## src/rtl/fabosc_pkg.sv

```systemverilog
// rtl/fabosc_pkg.sv - shared constants and monitor state type for the fabric-oscillator clock-enable generator
package fabosc_pkg;

  localparam int NUM_CH_DEF = 4;
  localparam int DIV_W_DEF  = 16;
  localparam int WIN_W_DEF  = 16;
  localparam int SYNC_DEPTH = 2;

  typedef enum logic [1:0] {
    IDLE  = 2'd0,
    COUNT = 2'd1,
    DONE  = 2'd2
  } mon_state_t;

endpackage

```

## src/rtl/fabosc_div_ch.sv

```systemverilog
// rtl/fabosc_div_ch.sv - one clock-enable channel: divisor register, down-counter and registered strobe
module fabosc_div_ch
  import fabosc_pkg::*;
#(
  parameter int DIV_W = DIV_W_DEF
) (
  input  logic             clk,
  input  logic             resetn,
  input  logic             en,
  input  logic             load,
  input  logic [DIV_W-1:0] div_value,
  output logic             clken
);

  localparam logic [DIV_W-1:0] DIV_ONE = DIV_W'(1);

  logic [DIV_W-1:0] div_q;
  logic [DIV_W-1:0] cnt_q;

  // Load wins over terminal count so a new divisor never emits a stale strobe.
  always_ff @(posedge clk or negedge resetn) begin
    if (!resetn) begin
      div_q <= '0;
      cnt_q <= '0;
      clken <= 1'b0;
    end else if (load) begin
      div_q <= div_value;
      cnt_q <= div_value;
      clken <= 1'b0;
    end else if (!en) begin
      cnt_q <= div_q;
      clken <= 1'b0;
    end else if (cnt_q == '0) begin
      cnt_q <= div_q;
      clken <= 1'b1;
    end else begin
      cnt_q <= cnt_q - DIV_ONE;
      clken <= 1'b0;
    end
  end

endmodule

```

## src/rtl/fabosc_clken_gen.sv

```systemverilog
// rtl/fabosc_clken_gen.sv - NUM_CH clock-enable strobes plus optional crystal monitor
// Crystal monitor is built only when FABOSC_XTL_MON_EN is defined.
module fabosc_clken_gen
  import fabosc_pkg::*;
#(
  parameter int NUM_CH = NUM_CH_DEF,
  parameter int DIV_W  = DIV_W_DEF,
  parameter int WIN_W  = WIN_W_DEF
) (
  input  logic                    CLK,
  input  logic                    RESETN,
  input  logic [NUM_CH-1:0]       CH_EN,
  input  logic [NUM_CH-1:0]       DIV_LOAD,
  input  logic [NUM_CH*DIV_W-1:0] DIV_VALUE,
  output logic [NUM_CH-1:0]       CLKEN_O,
  input  logic                    XTL_IN,
  input  logic [WIN_W-1:0]        WIN_LEN,
  input  logic [WIN_W-1:0]        XTL_MIN,
  input  logic [WIN_W-1:0]        XTL_MAX,
  output logic [WIN_W-1:0]        XTL_CNT,
  output logic                    XTL_OK,
  output logic                    XTL_VALID
);

  for (genvar i = 0; i < NUM_CH; i++) begin : g_ch
    fabosc_div_ch #(
      .DIV_W(DIV_W)
    ) u_div_ch (
      .clk      (CLK),
      .resetn   (RESETN),
      .en       (CH_EN[i]),
      .load     (DIV_LOAD[i]),
      .div_value(DIV_VALUE[i*DIV_W +: DIV_W]),
      .clken    (CLKEN_O[i])
    );
  end

`ifdef FABOSC_XTL_MON_EN

  localparam logic [WIN_W-1:0] WIN_ONE = WIN_W'(1);

  logic [SYNC_DEPTH-1:0] xtl_sync;
  logic                  xtl_q;
  logic                  xtl_rise;
  mon_state_t            state_q;
  mon_state_t            state_d;
  logic [WIN_W-1:0]      win_cnt;
  logic [WIN_W-1:0]      edge_cnt;

  // XTL_IN is asynchronous; only the last synchronizer stage feeds the edge detector.
  always_ff @(posedge CLK or negedge RESETN) begin
    if (!RESETN) begin
      xtl_sync <= '0;
      xtl_q    <= 1'b0;
    end else begin
      xtl_sync <= {xtl_sync[SYNC_DEPTH-2:0], XTL_IN};
      xtl_q    <= xtl_sync[SYNC_DEPTH-1];
    end
  end

  assign xtl_rise = xtl_sync[SYNC_DEPTH-1] & ~xtl_q;

  always_ff @(posedge CLK or negedge RESETN) begin
    if (!RESETN) begin
      state_q <= IDLE;
    end else begin
      state_q <= state_d;
    end
  end

  always_comb begin
    state_d = state_q;
    case (state_q)
      IDLE:    if (WIN_LEN != '0) state_d = COUNT;
      COUNT:   if (win_cnt == '0) state_d = DONE;
      DONE:    state_d = IDLE;
      default: state_d = IDLE;
    endcase
  end

  always_ff @(posedge CLK or negedge RESETN) begin
    if (!RESETN) begin
      win_cnt   <= '0;
      edge_cnt  <= '0;
      XTL_CNT   <= '0;
      XTL_OK    <= 1'b0;
      XTL_VALID <= 1'b0;
    end else begin
      case (state_q)
        IDLE: begin
          if (WIN_LEN != '0) begin
            win_cnt  <= WIN_LEN - WIN_ONE;
            edge_cnt <= '0;
          end
        end
        COUNT: begin
          if (xtl_rise && (edge_cnt != '1)) edge_cnt <= edge_cnt + WIN_ONE;
          if (win_cnt != '0) win_cnt <= win_cnt - WIN_ONE;
        end
        DONE: begin
          XTL_CNT   <= edge_cnt;
          // An inverted window (min > max) can never be satisfied.
          XTL_OK    <= (XTL_MIN <= XTL_MAX) && (edge_cnt >= XTL_MIN) && (edge_cnt <= XTL_MAX);
          XTL_VALID <= 1'b1;
        end
        default: ;
      endcase
    end
  end

`else

  logic unused_mon;
  assign unused_mon = ^{XTL_IN, WIN_LEN, XTL_MIN, XTL_MAX};

  assign XTL_CNT   = '0;
  assign XTL_OK    = 1'b0;
  assign XTL_VALID = 1'b0;

`endif

endmodule
```

## config.mk

```make
export PLATFORM = ihp-sg13g2
export DESIGN_NAME = fabosc_clken_gen
export DESIGN_NICKNAME = d
export VERILOG_FILES = /design/src/rtl/fabosc_pkg.sv /design/src/rtl/fabosc_div_ch.sv /design/src/rtl/fabosc_clken_gen.sv
export SDC_FILE = /design/constraint.sdc
export NUM_CORES = 1
export LEC_CHECK = 0
export BUFFER_PORTS_ARGS = -buffer_cell sg13g2_buf_2
export CORE_MARGIN = 18
export CORE_UTILIZATION = 50
export DETAILED_ROUTE_END_ITERATION = 10
export GPL_ROUTABILITY_DRIVEN = 1
export PLACE_DENSITY = 0.75
export SETUP_SLACK_MARGIN = 0.4
export SLEW_MARGIN = 15
export SYNTH_ARGS = -nofsm -noshare
export SYNTH_HDL_FRONTEND = slang
export SYNTH_HIERARCHICAL = 1
export SYNTH_SLANG_ARGS = --single-unit
```

## constraint.sdc

```tcl
create_clock -name CLK -period 2.1 [get_ports CLK]
set_input_delay 0.21 -clock CLK [delete_from_list [all_inputs] [get_ports CLK]]
set_output_delay 0.21 -clock CLK [all_outputs]
set_load 0.03 [all_outputs]
```

==> results.yml, run 1 <==
outcome:
  outcome: "complete, but fails checks"
  violations: "fanout limit"
drt:
  drt_iter0_markers: 357
  postRouteAntennaNets: 0
  routed_wl_um: 21100
  vias: 5375
  vias_per_cell: 6.21
  first_pass_iters: 4
  drc_errors: 0
  post_drt_wl_per_cell_um: 24.4
power_and_ir_drop:
  p_comb_frac: 0.075
  switching_power_uw: 1320
  powerDensity_nw_per_um2: 510
  p_int_uw: 6150
  seq_power_share: 0.502
  leakagePower_uw: 0.667
  power.ir.vdd_worst_mv: 5.07
  swShare: 0.177
  clkPwrFrac: 0.424
placed_design:
  place_area_sq_um: 12900
  gp_congestion: 0.525
  dp_cells: 798
  port_buffers: 77
  hpwl_um: 15600
finish:
  areaGrowthSynthToFinish_pct: 21.0
  layout_common_cells: "dfrbpq_1, o21ai_1, buf_2"
  layout_commonest_cell: "dfrbpq_1"
  multiInputGateArea_sq_um: 4780
  drive_gt1_frac: 0.166
  fin_area_sq_um: 14600
  final-instance-count-excl-fill: 866
  antenna_cells: 0
  fillers: 1119
  register_area_sq_um: 6470
  final_nets: 987
sta:
  fmax_ghz: 0.707
  worstMarginPinSlew_ns: 0.261
  skew_ns: 0.00726
  setup_viol: 0
  rsz0062_at_grt: "false"
  post-route-min-period_ns: 1.42
  finalSetupTns_ns: 0
  fin_crit_sh: 0.674
  drv_fanout: 1
  max-slew-margin-rel: 0.896
  hold_viol_final: 0
  hold-worst-slack_ns: 0.0263
  maxSlewViolCount: 0
setup_path:
  cp_slowest_cell: "nor4_2"
  cp.depth: 6
  path_max_fanout: 8
  cp_cell_sequence: "nor4_2 -> and4_1 -> a21oi_2 -> buf_1 -> mux2_1 -> o21ai_1"
  crit_path_end_kind: "register"
  cp.required_ns: 2.33
  crit_type: "register to register"
  cp.arrival_ns: 1.64
  r2r_cells: 6
  startpoint_type: "register"
  cp_top_family: "simple AND/OR/NAND/NOR gates"
  slowest_delay_ns: 0.25
  crit_buf_inv: 1
die:
  num_tap_cells: 0
  fp.dieH_um: 192
  pin_count: 145
  dieWidth_um: 192
  dieArea_sq_um: 36700
  core_sq_um: 23400
  rows: 40
  start_util: 0.516
grt:
  antenna_found_initial: 0
  grt_pass1_wl_um: 34900
  grt_max_degree: 17
  grt_pass1_vias: 5698
  grt.overflow.total: 0
  grtUsageTotal: 0.0803
logic_synthesis:
  yosysUniqueCellTypes: 31
  ys_ff_latch: 132
  yosysWarnings: 7
  yosysTopAreaCell: "dfrbpq_1"
  yosys-top-cells-area: "dfrbpq_1, o21ai_1, mux2_1, nand2_1, inv_1"
  postSynthCellCount: 691
  syn_area_sq_um: 12100
  ys_seq_area_frac: 0.535
  ys.flop_type: "dfrbpq_1"
  synth.avg_cell_area_sq_um: 17.5
  synth_top_area_share: 0.535
cts:
  clock_latency_ns: 0.37
  clk_pin_slew_ns: 0.02
  cts.path.max_buffers: 3
  htree_num_levels: 5
  cts_buffers: 49
  cts_root_buf: "buf_8"
  cts_tree: "built"
  cts_setup_buffers: 0
  cts.sinks: 132
run:
  maxCapViolations: 0
worst_hold_path:
  hold_class: "primary input to register"
  min_path_cells: 3
==> synth_stat cells (20+ instances only) <==
cell type	n
dfrbpq_1	132
o21ai_1	116
inv_1	72
nand2_1	68
mux2_1	36
buf_1	26
a21oi_1	20
a221oi_1	20
nor2_1	20
nor3_1	20
xnor2_1	20
==> final timing paths <==
check / from / end / slack, ns
setup / recovery: g_ch[0].u_div_ch/cnt_q[11] / g_ch[0].u_div_ch/cnt_q[9] / 0.68
hold reg to reg: g_ch[1].u_div_ch/div_q[11] / g_ch[1].u_div_ch/div_q[11] / 0.29
max in group asynchronous: RESETN / g_ch[0].u_div_ch/cnt_q[0] / 1.35
hold / removal: DIV_VALUE[1] / g_ch[0].u_div_ch/cnt_q[1] / 0.03
min in group asynchronous: RESETN / g_ch[1].u_div_ch/cnt_q[15] / 0.08
setup reg to reg: g_ch[0].u_div_ch/cnt_q[11] / g_ch[0].u_div_ch/cnt_q[9] / 0.68
==> state kept, by name, summed over array words and instances, names as in the netlist <==
signal / cells
g_ch.u_div_ch/cnt_q: 64
g_ch.u_div_ch/div_q: 64
g_ch.u_div_ch/clken: 4
==> per-layer routing <==
metal / up-vias / track usage / routed length, um
Metal2: 2432 / 0.207 / 11600
Metal4: 0 / 0.000853 / 564
Metal1: 2816 / - / -
Metal5: - / 0 / 0
Metal3: 127 / 0.122 / 9000
==> power by group through the flow <==
stage               sequential (uW)  combinational (uW)  clock (uW)
floorplan                      3740                 380           0
global placement               3760                 509           0
detailed placement             3760                 531           0
CTS                            3740                 551        3210
global route                   3760                 622        3340
finish                         3740                 557        3160
==> worst register-to-register path: cells and delay by family, from the launching register on <==
kind | cells | stage delay, ns
muxes | 1 | 0.18
AOI/OAI and AO/OA | 2 | 0.20
DFF | 1 | 0.22
and+or+nand+nor | 2 | 0.49
buffers and inverters | 1 | 0.19
==> what timing repair did <==
| item | CTS | global route |
|---|---|---|
| endpoints found under the hold margin | 18 | 2 |
| setup endpoints to repair | 0 | 0 |
| hold buffers | 13 | 2 |
| gates resized for setup | 0 | 0 |
==> kinds of logic (layout without fill, tap and decap cells) <==
kind of cell / Yosys count / count (layout) / synth area share
xor gates and xnor gates: 32 / 32 / 0.0384
other: 1 / 18 / 0.000600
buffers and inverters: 114 / 272 / 0.0702
AOI/OAI and AO/OA: 180 / 180 / 0.150
and+or+nand+nor: 196 / 196 / 0.152
muxes: 36 / 36 / 0.0540
DFF: 132 / 132 / 0.535
==> per-stage QoR <==
stage | worst slack (ns) | utilization | total power [uW]
2_1_floorplan | 0.951 | - | 4120
3_3_place_gp | 0.761 | 0.549 | 4270
3_5_place_dp | 0.726 | 0.549 | 4290
4_1_cts | 0.663 | 0.623 | 7500
5_1_grt | 0.562 | 0.624 | 7730
6_report | 0.685 | 0.624 | 7470
==> final cells by class <==
type,instances,area share
inverter,72,0.0268
sequential,132,0.442
timing repair buffer,147,0.0920
multi-input combinational,444,0.326
clock inverter,4,0.00149
clock buffer,49,0.103
tie,18,0.00893
Note: power is estimated with default switching activity, not from simulation.
==> run 2, diff against run 1 <==
Clock period 2.1 ns to 1.41 ns, I/O delays scaled along.
==> run 2 against run 1 <==
Against the previous run:
- the flow still finishes with violations (fanout limit)
- power rose by 53%
- via count rose by 16%
- clock-buffer cell count rose by 4
- combinational power rose by 94%
- sequential power rose by 50%
- final cell count rose by 21%
- die area did not move
- sequential cell count did not move
==> results.yml, run 2 (synthesis gave the netlist of run 1 again) <==
sta:
  rsz0062_at_grt: "true"
  setup_viol: 0
  worstMarginPinSlew_ns: 0.247
  fin_crit_sh: 0.919
  finalSetupTns_ns: 0
  max-slew-margin-rel: 0.902
  maxSlewViolCount: 0
  hold_viol_final: 0
  fmax_ghz: 0.772
  drv_fanout: 1
  hold-worst-slack_ns: 0.0504
  skew_ns: 0.00734
  post-route-min-period_ns: 1.30
worst_hold_path:
  min_path_cells: 3
  hold_class: "primary input to register"
drt:
  drt_iter0_markers: 421
  postRouteAntennaNets: 0
  vias_per_cell: 5.98
  vias: 6243
  first_pass_iters: 4
  routed_wl_um: 25000
  post_drt_wl_per_cell_um: 24.0
  drc_errors: 0
power_and_ir_drop:
  total_power_uw: 11500
  power.ir.vdd_worst_mv: 9.37
  powerDensity_nw_per_um2: 681
  leakagePower_uw: 0.580
finish:
  layout_commonest_cell: "buf_1"
  final_nets: 1161
  antenna_cells: 0
  fillers: 934
  layout_common_cells: "buf_1, o21ai_1, buf_2"
  drive_gt1_frac: 0.230
  largestRegisters: "g_ch.u_div_ch/cnt_q: 64 flops, g_ch.u_div_ch/div_q: 64 flops, g_ch.u_div_ch/clken: 4 flops"
  fin_area_sq_um: 16800
  areaGrowthSynthToFinish_pct: 38.9
outcome:
  outcome: "complete, but fails checks"
  violations: "fanout limit"
cts:
  clock_latency_ns: 0.37
  cts.path.max_buffers: 3
  clk_pin_slew_ns: 0.02
  htree_num_levels: 5
  cts_root_buf: "buf_8"
  cts_buffers: 49
  cts.sinks: 132
  cts_tree: "built"
grt:
  grt.overflow.total: 0
  grtUsageTotal: 0.0900
  grt_pass1_vias: 6136
  antenna_found_initial: 0
  grt_pass1_wl_um: 38800
  grt_max_degree: 17
placed_design:
  place_area_sq_um: 13100
  hpwl_um: 16000
  gp_congestion: 0.510
  port_buffers: 77
setup_path:
  slowest_delay_ns: 0.22
  crit_path_end_kind: "register"
  startpoint_type: "register"
  cp_slowest_cell: "nor4_2"
  cp.arrival_ns: 1.53
  path_max_fanout: 3
  cp.required_ns: 1.65
  crit_type: "register to register"
  r2r_cells: 8
  cp_cell_sequence: "nor4_2 -> nand4_1 -> buf_2 -> buf_1 -> buf_8 -> o21ai_1 -> buf_1 -> o21ai_1"
die:
  start_util: 0.516
  dieArea_sq_um: 36700
  pin_count: 145
  dieWidth_um: 192
  num_tap_cells: 0
  rows: 40
  fp.dieH_um: 192
  core_sq_um: 23400
run:
  maxCapViolations: 0
-- run 2: cell types whose count changed in the layout (fill, tap and decap cells not counted), moves of 11 or more --
cell,delta
buf_1,+94
dlygate4sd3_1,+50
dfrbpq_1,-32
dfrbpq_2,+32
buf_2,+25
nor3_1,-11
nor3_2,+11
-- run 2: stage by stage --
step / std cells / worst slack (ns) / utilization
final: 1044 / 0.115 / 0.717
after global routing: 1044 / 0.0344 / 0.717
after CTS: 1015 / 0.208 / 0.702
after detailed placement: 820 / 0.104 / 0.558
after global placement: 820 / 0.142 / 0.558
after floorplan: 708 / 0.285 / -
-- run 2: per-layer routing --
metal,global-route usage,vias to the layer above,part of all wire,routed length [um]
Metal1,-,3162,-,-
Metal2,0.248,2824,0.56,14000
Metal3,0.124,257,0.38,9540
Metal4,0.00280,0,0.060,1500
Metal5,0,-,0,0
-- run 2: power by group --
part	switching (uW)	internal (uW)
clock	1360	3400
sequential	158	5450
combinational	551	533
-- run 2: final cells by class --
class                   instances  area, sq um  area share
tie cells                      18          131     0.00777
inverters                      72          392      0.0233
flip-flops and latches        132         6520       0.388
repair buffers                321         3260       0.194
multi-input cells             444         4950       0.295
clock inverters                 4         21.8     0.00130
clock buffers                  53         1530      0.0912
-- run 2: repair_timing --
action                                 4_1_cts  5_1_grt
endpoints found under the hold margin      117        0
setup buffers                               73       29
pin swaps                                   55       33
setup endpoints to repair                   65       71
hold buffers                                65        0
resized for setup                           47       33
-- run 2: worst max-delay path: cells and delay by family, from the launching register on --
kind / cells / cell delay, ns
AOI/OAI and AO/OA: 2 / 0.22
buffers and inverters: 4 / 0.40
DFF: 1 / 0.19
and+or+nand+nor: 2 / 0.37
-- run 2: worst paths after layout --
| path | from | end | slack, ns |
|---|---|---|---|
| max | g_ch[1].u_div_ch/cnt_q[12] | g_ch[1].u_div_ch/cnt_q[12] | 0.11 |
| min | DIV_LOAD[2] | g_ch[2].u_div_ch/clken | 0.05 |
| max reg2reg | g_ch[1].u_div_ch/cnt_q[12] | g_ch[1].u_div_ch/cnt_q[12] | 0.11 |
| min reg2reg | g_ch[1].u_div_ch/div_q[0] | g_ch[1].u_div_ch/div_q[0] | 0.29 |
| max in group asynchronous | RESETN | g_ch[0].u_div_ch/div_q[15] | 0.89 |
| min in group asynchronous | RESETN | g_ch[2].u_div_ch/cnt_q[7] | 0.19 |
==> run 3, diff against run 2 <==
Settings changed: GPL_TIMING_DRIVEN from default to 0.
==> run 3 against run 2 <==
Against the previous run:
- clock power barely moved
- combinational power rose by 7%
- routed wire length rose by 11%
- clock-buffer cell count fell by 1
- worst setup slack got worse by 0.030 ns
- sequential share of layout area fell by 0.51 points
- highest routed layer is now Metal5
- power rose by 0.80%
- the flow still finishes with violations (fanout limit)
- largest power group unchanged
==> results.yml, run 3 (synthesis gave the netlist of run 1 again) <==
outcome:
  outcome: "complete, but fails checks"
  violations: "fanout limit"
worst_hold_path:
  min_path_cells: 3
  hold_class: "primary input to register"
sta:
  drv_fanout: 1
  fmax_ghz: 0.754
  maxSlewViolCount: 0
  skew_ns: 0.00625
  setup_viol: 0
  max-slew-margin-rel: 0.895
  worstMarginPinSlew_ns: 0.263
  post-route-min-period_ns: 1.33
  fin_crit_sh: 0.940
  hold_viol_final: 0
  rsz0062_at_grt: "true"
finish:
  final-instance-count-excl-fill: 1050
  fin_area_sq_um: 17100
  final_nets: 1168
  fin_util: 0.727
  drive_gt1_frac: 0.242
  layout_common_cells: "buf_1, o21ai_1, buf_2"
  antenna_cells: 0
  layout_commonest_cell: "buf_1"
  areaGrowthSynthToFinish_pct: 40.9
  largestRegisters: "g_ch.u_div_ch/cnt_q: 64 flops, g_ch.u_div_ch/div_q: 64 flops, g_ch.u_div_ch/clken: 4 flops"
setup_path:
  cp.arrival_ns: 1.54
  cp.required_ns: 1.63
  crit_type: "register to register"
  path_max_fanout: 3
  startpoint_type: "register"
  crit_path_end_kind: "register"
  r2r_cells: 5
grt:
  antenna_found_initial: 0
  grt_pass1_wl_um: 42600
  grt.overflow.total: 0
  grt_pass1_vias: 6514
  grt_max_degree: 17
  grtUsageTotal: 0.0994
power_and_ir_drop:
  powerDensity_nw_per_um2: 677
  power.ir.vdd_worst_mv: 8.00
  total_power_uw: 11500
  leakagePower_uw: 0.572
cts:
  cts_buffers: 49
  cts_root_buf: "buf_8"
  cts.sinks: 132
  clk_pin_slew_ns: 0.02
  htree_num_levels: 5
  cts.path.max_buffers: 3
  cts_tree: "built"
  clock_latency_ns: 0.37
drt:
  drc_errors: 0
  first_pass_iters: 5
  routed_wl_um: 27800
  vias: 6574
  post_drt_wl_per_cell_um: 26.4
  postRouteAntennaNets: 0
  vias_per_cell: 6.26
  drt_iter0_markers: 528
die:
  start_util: 0.516
  fp.dieH_um: 192
  dieWidth_um: 192
  rows: 40
  dieArea_sq_um: 36700
  pin_count: 145
  core_sq_um: 23400
  num_tap_cells: 0
run:
  maxCapViolations: 0
placed_design:
  dp_cells: 830
  gp_congestion: 0.512
  place_area_sq_um: 13300
  port_buffers: 77
  hpwl_um: 17800
run 3: cell types whose count changed in the layout (fill, tap and decap cells not counted), sizes merged:
cell         before  now
dlygate4sd3      65   66
buf             309  314
run 3: final timing paths:
check,from,end,slack (ns)
max in group asynchronous,RESETN,g_ch[2].u_div_ch/div_q[5],0.64
min in group asynchronous,RESETN,g_ch[2].u_div_ch/div_q[11],0.17
hold reg to reg,g_ch[0].u_div_ch/div_q[8],g_ch[0].u_div_ch/div_q[8],0.29
setup / recovery,g_ch[1].u_div_ch/cnt_q[9],g_ch[1].u_div_ch/cnt_q[0],0.08
hold / removal,DIV_LOAD[0],g_ch[0].u_div_ch/div_q[12],0.04
setup reg to reg,g_ch[1].u_div_ch/cnt_q[9],g_ch[1].u_div_ch/cnt_q[0],0.08
run 3: area by class of cell:
class	instances	area (sq um)
Timing Repair Buffer	286	3000
Clock buffer	52	1530
Multi-Input combinational cell	444	4950
Tie cell	18	131
Clock inverter	4	21.8
Buffer	42	494
Fill cell	920	6390
Inverter	72	392
Sequential cell	132	6530
run 3: critical path: stages (launching register included):
cell	delay, ns
dfrbpq_2	0.19
nor4_2	0.20
nand4_1	0.22
o21ai_1	0.24
mux2_1	0.21
o21ai_1	0.12
run 3: per-stage QoR:
step                      hold WS, ns  setup slack [ns]  setup TNS, ns
after floorplan                 0.238             0.285              0
after global placement          0.281            -0.562         -69.70
after detailed placement        0.286            0.0290              0
after CTS                     0.00699             0.191              0
after global routing           0.0141           0.00122              0
final                          0.0408            0.0846              0
run 3: routing by layer:
metal / part of all wire / routed length, um / vias up / global-route usage
Metal1: - / - / 3197 / -
Metal2: 0.54 / 14900 / 3068 / 0.273
Metal3: 0.39 / 10900 / 307 / 0.139
Metal4: 0.068 / 1890 / 2 / 0.00158
Metal5: 0.00036 / 10 / - / 0
run 3: repair_timing:
action / 4_1_cts / 5_1_grt
gates resized for setup: 57 / 40
hold buffers: 66 / 0
hold endpoints to repair: 120 / 0
setup endpoints to repair: 66 / 68
pin swaps: 50 / 38
setup buffers: 74 / 24
run 3: power by group:
part	switching [uW]	total (uW)	internal (uW)
registers	161	5620	5460
logic	587	1160	569
clock network	1380	4770	3390
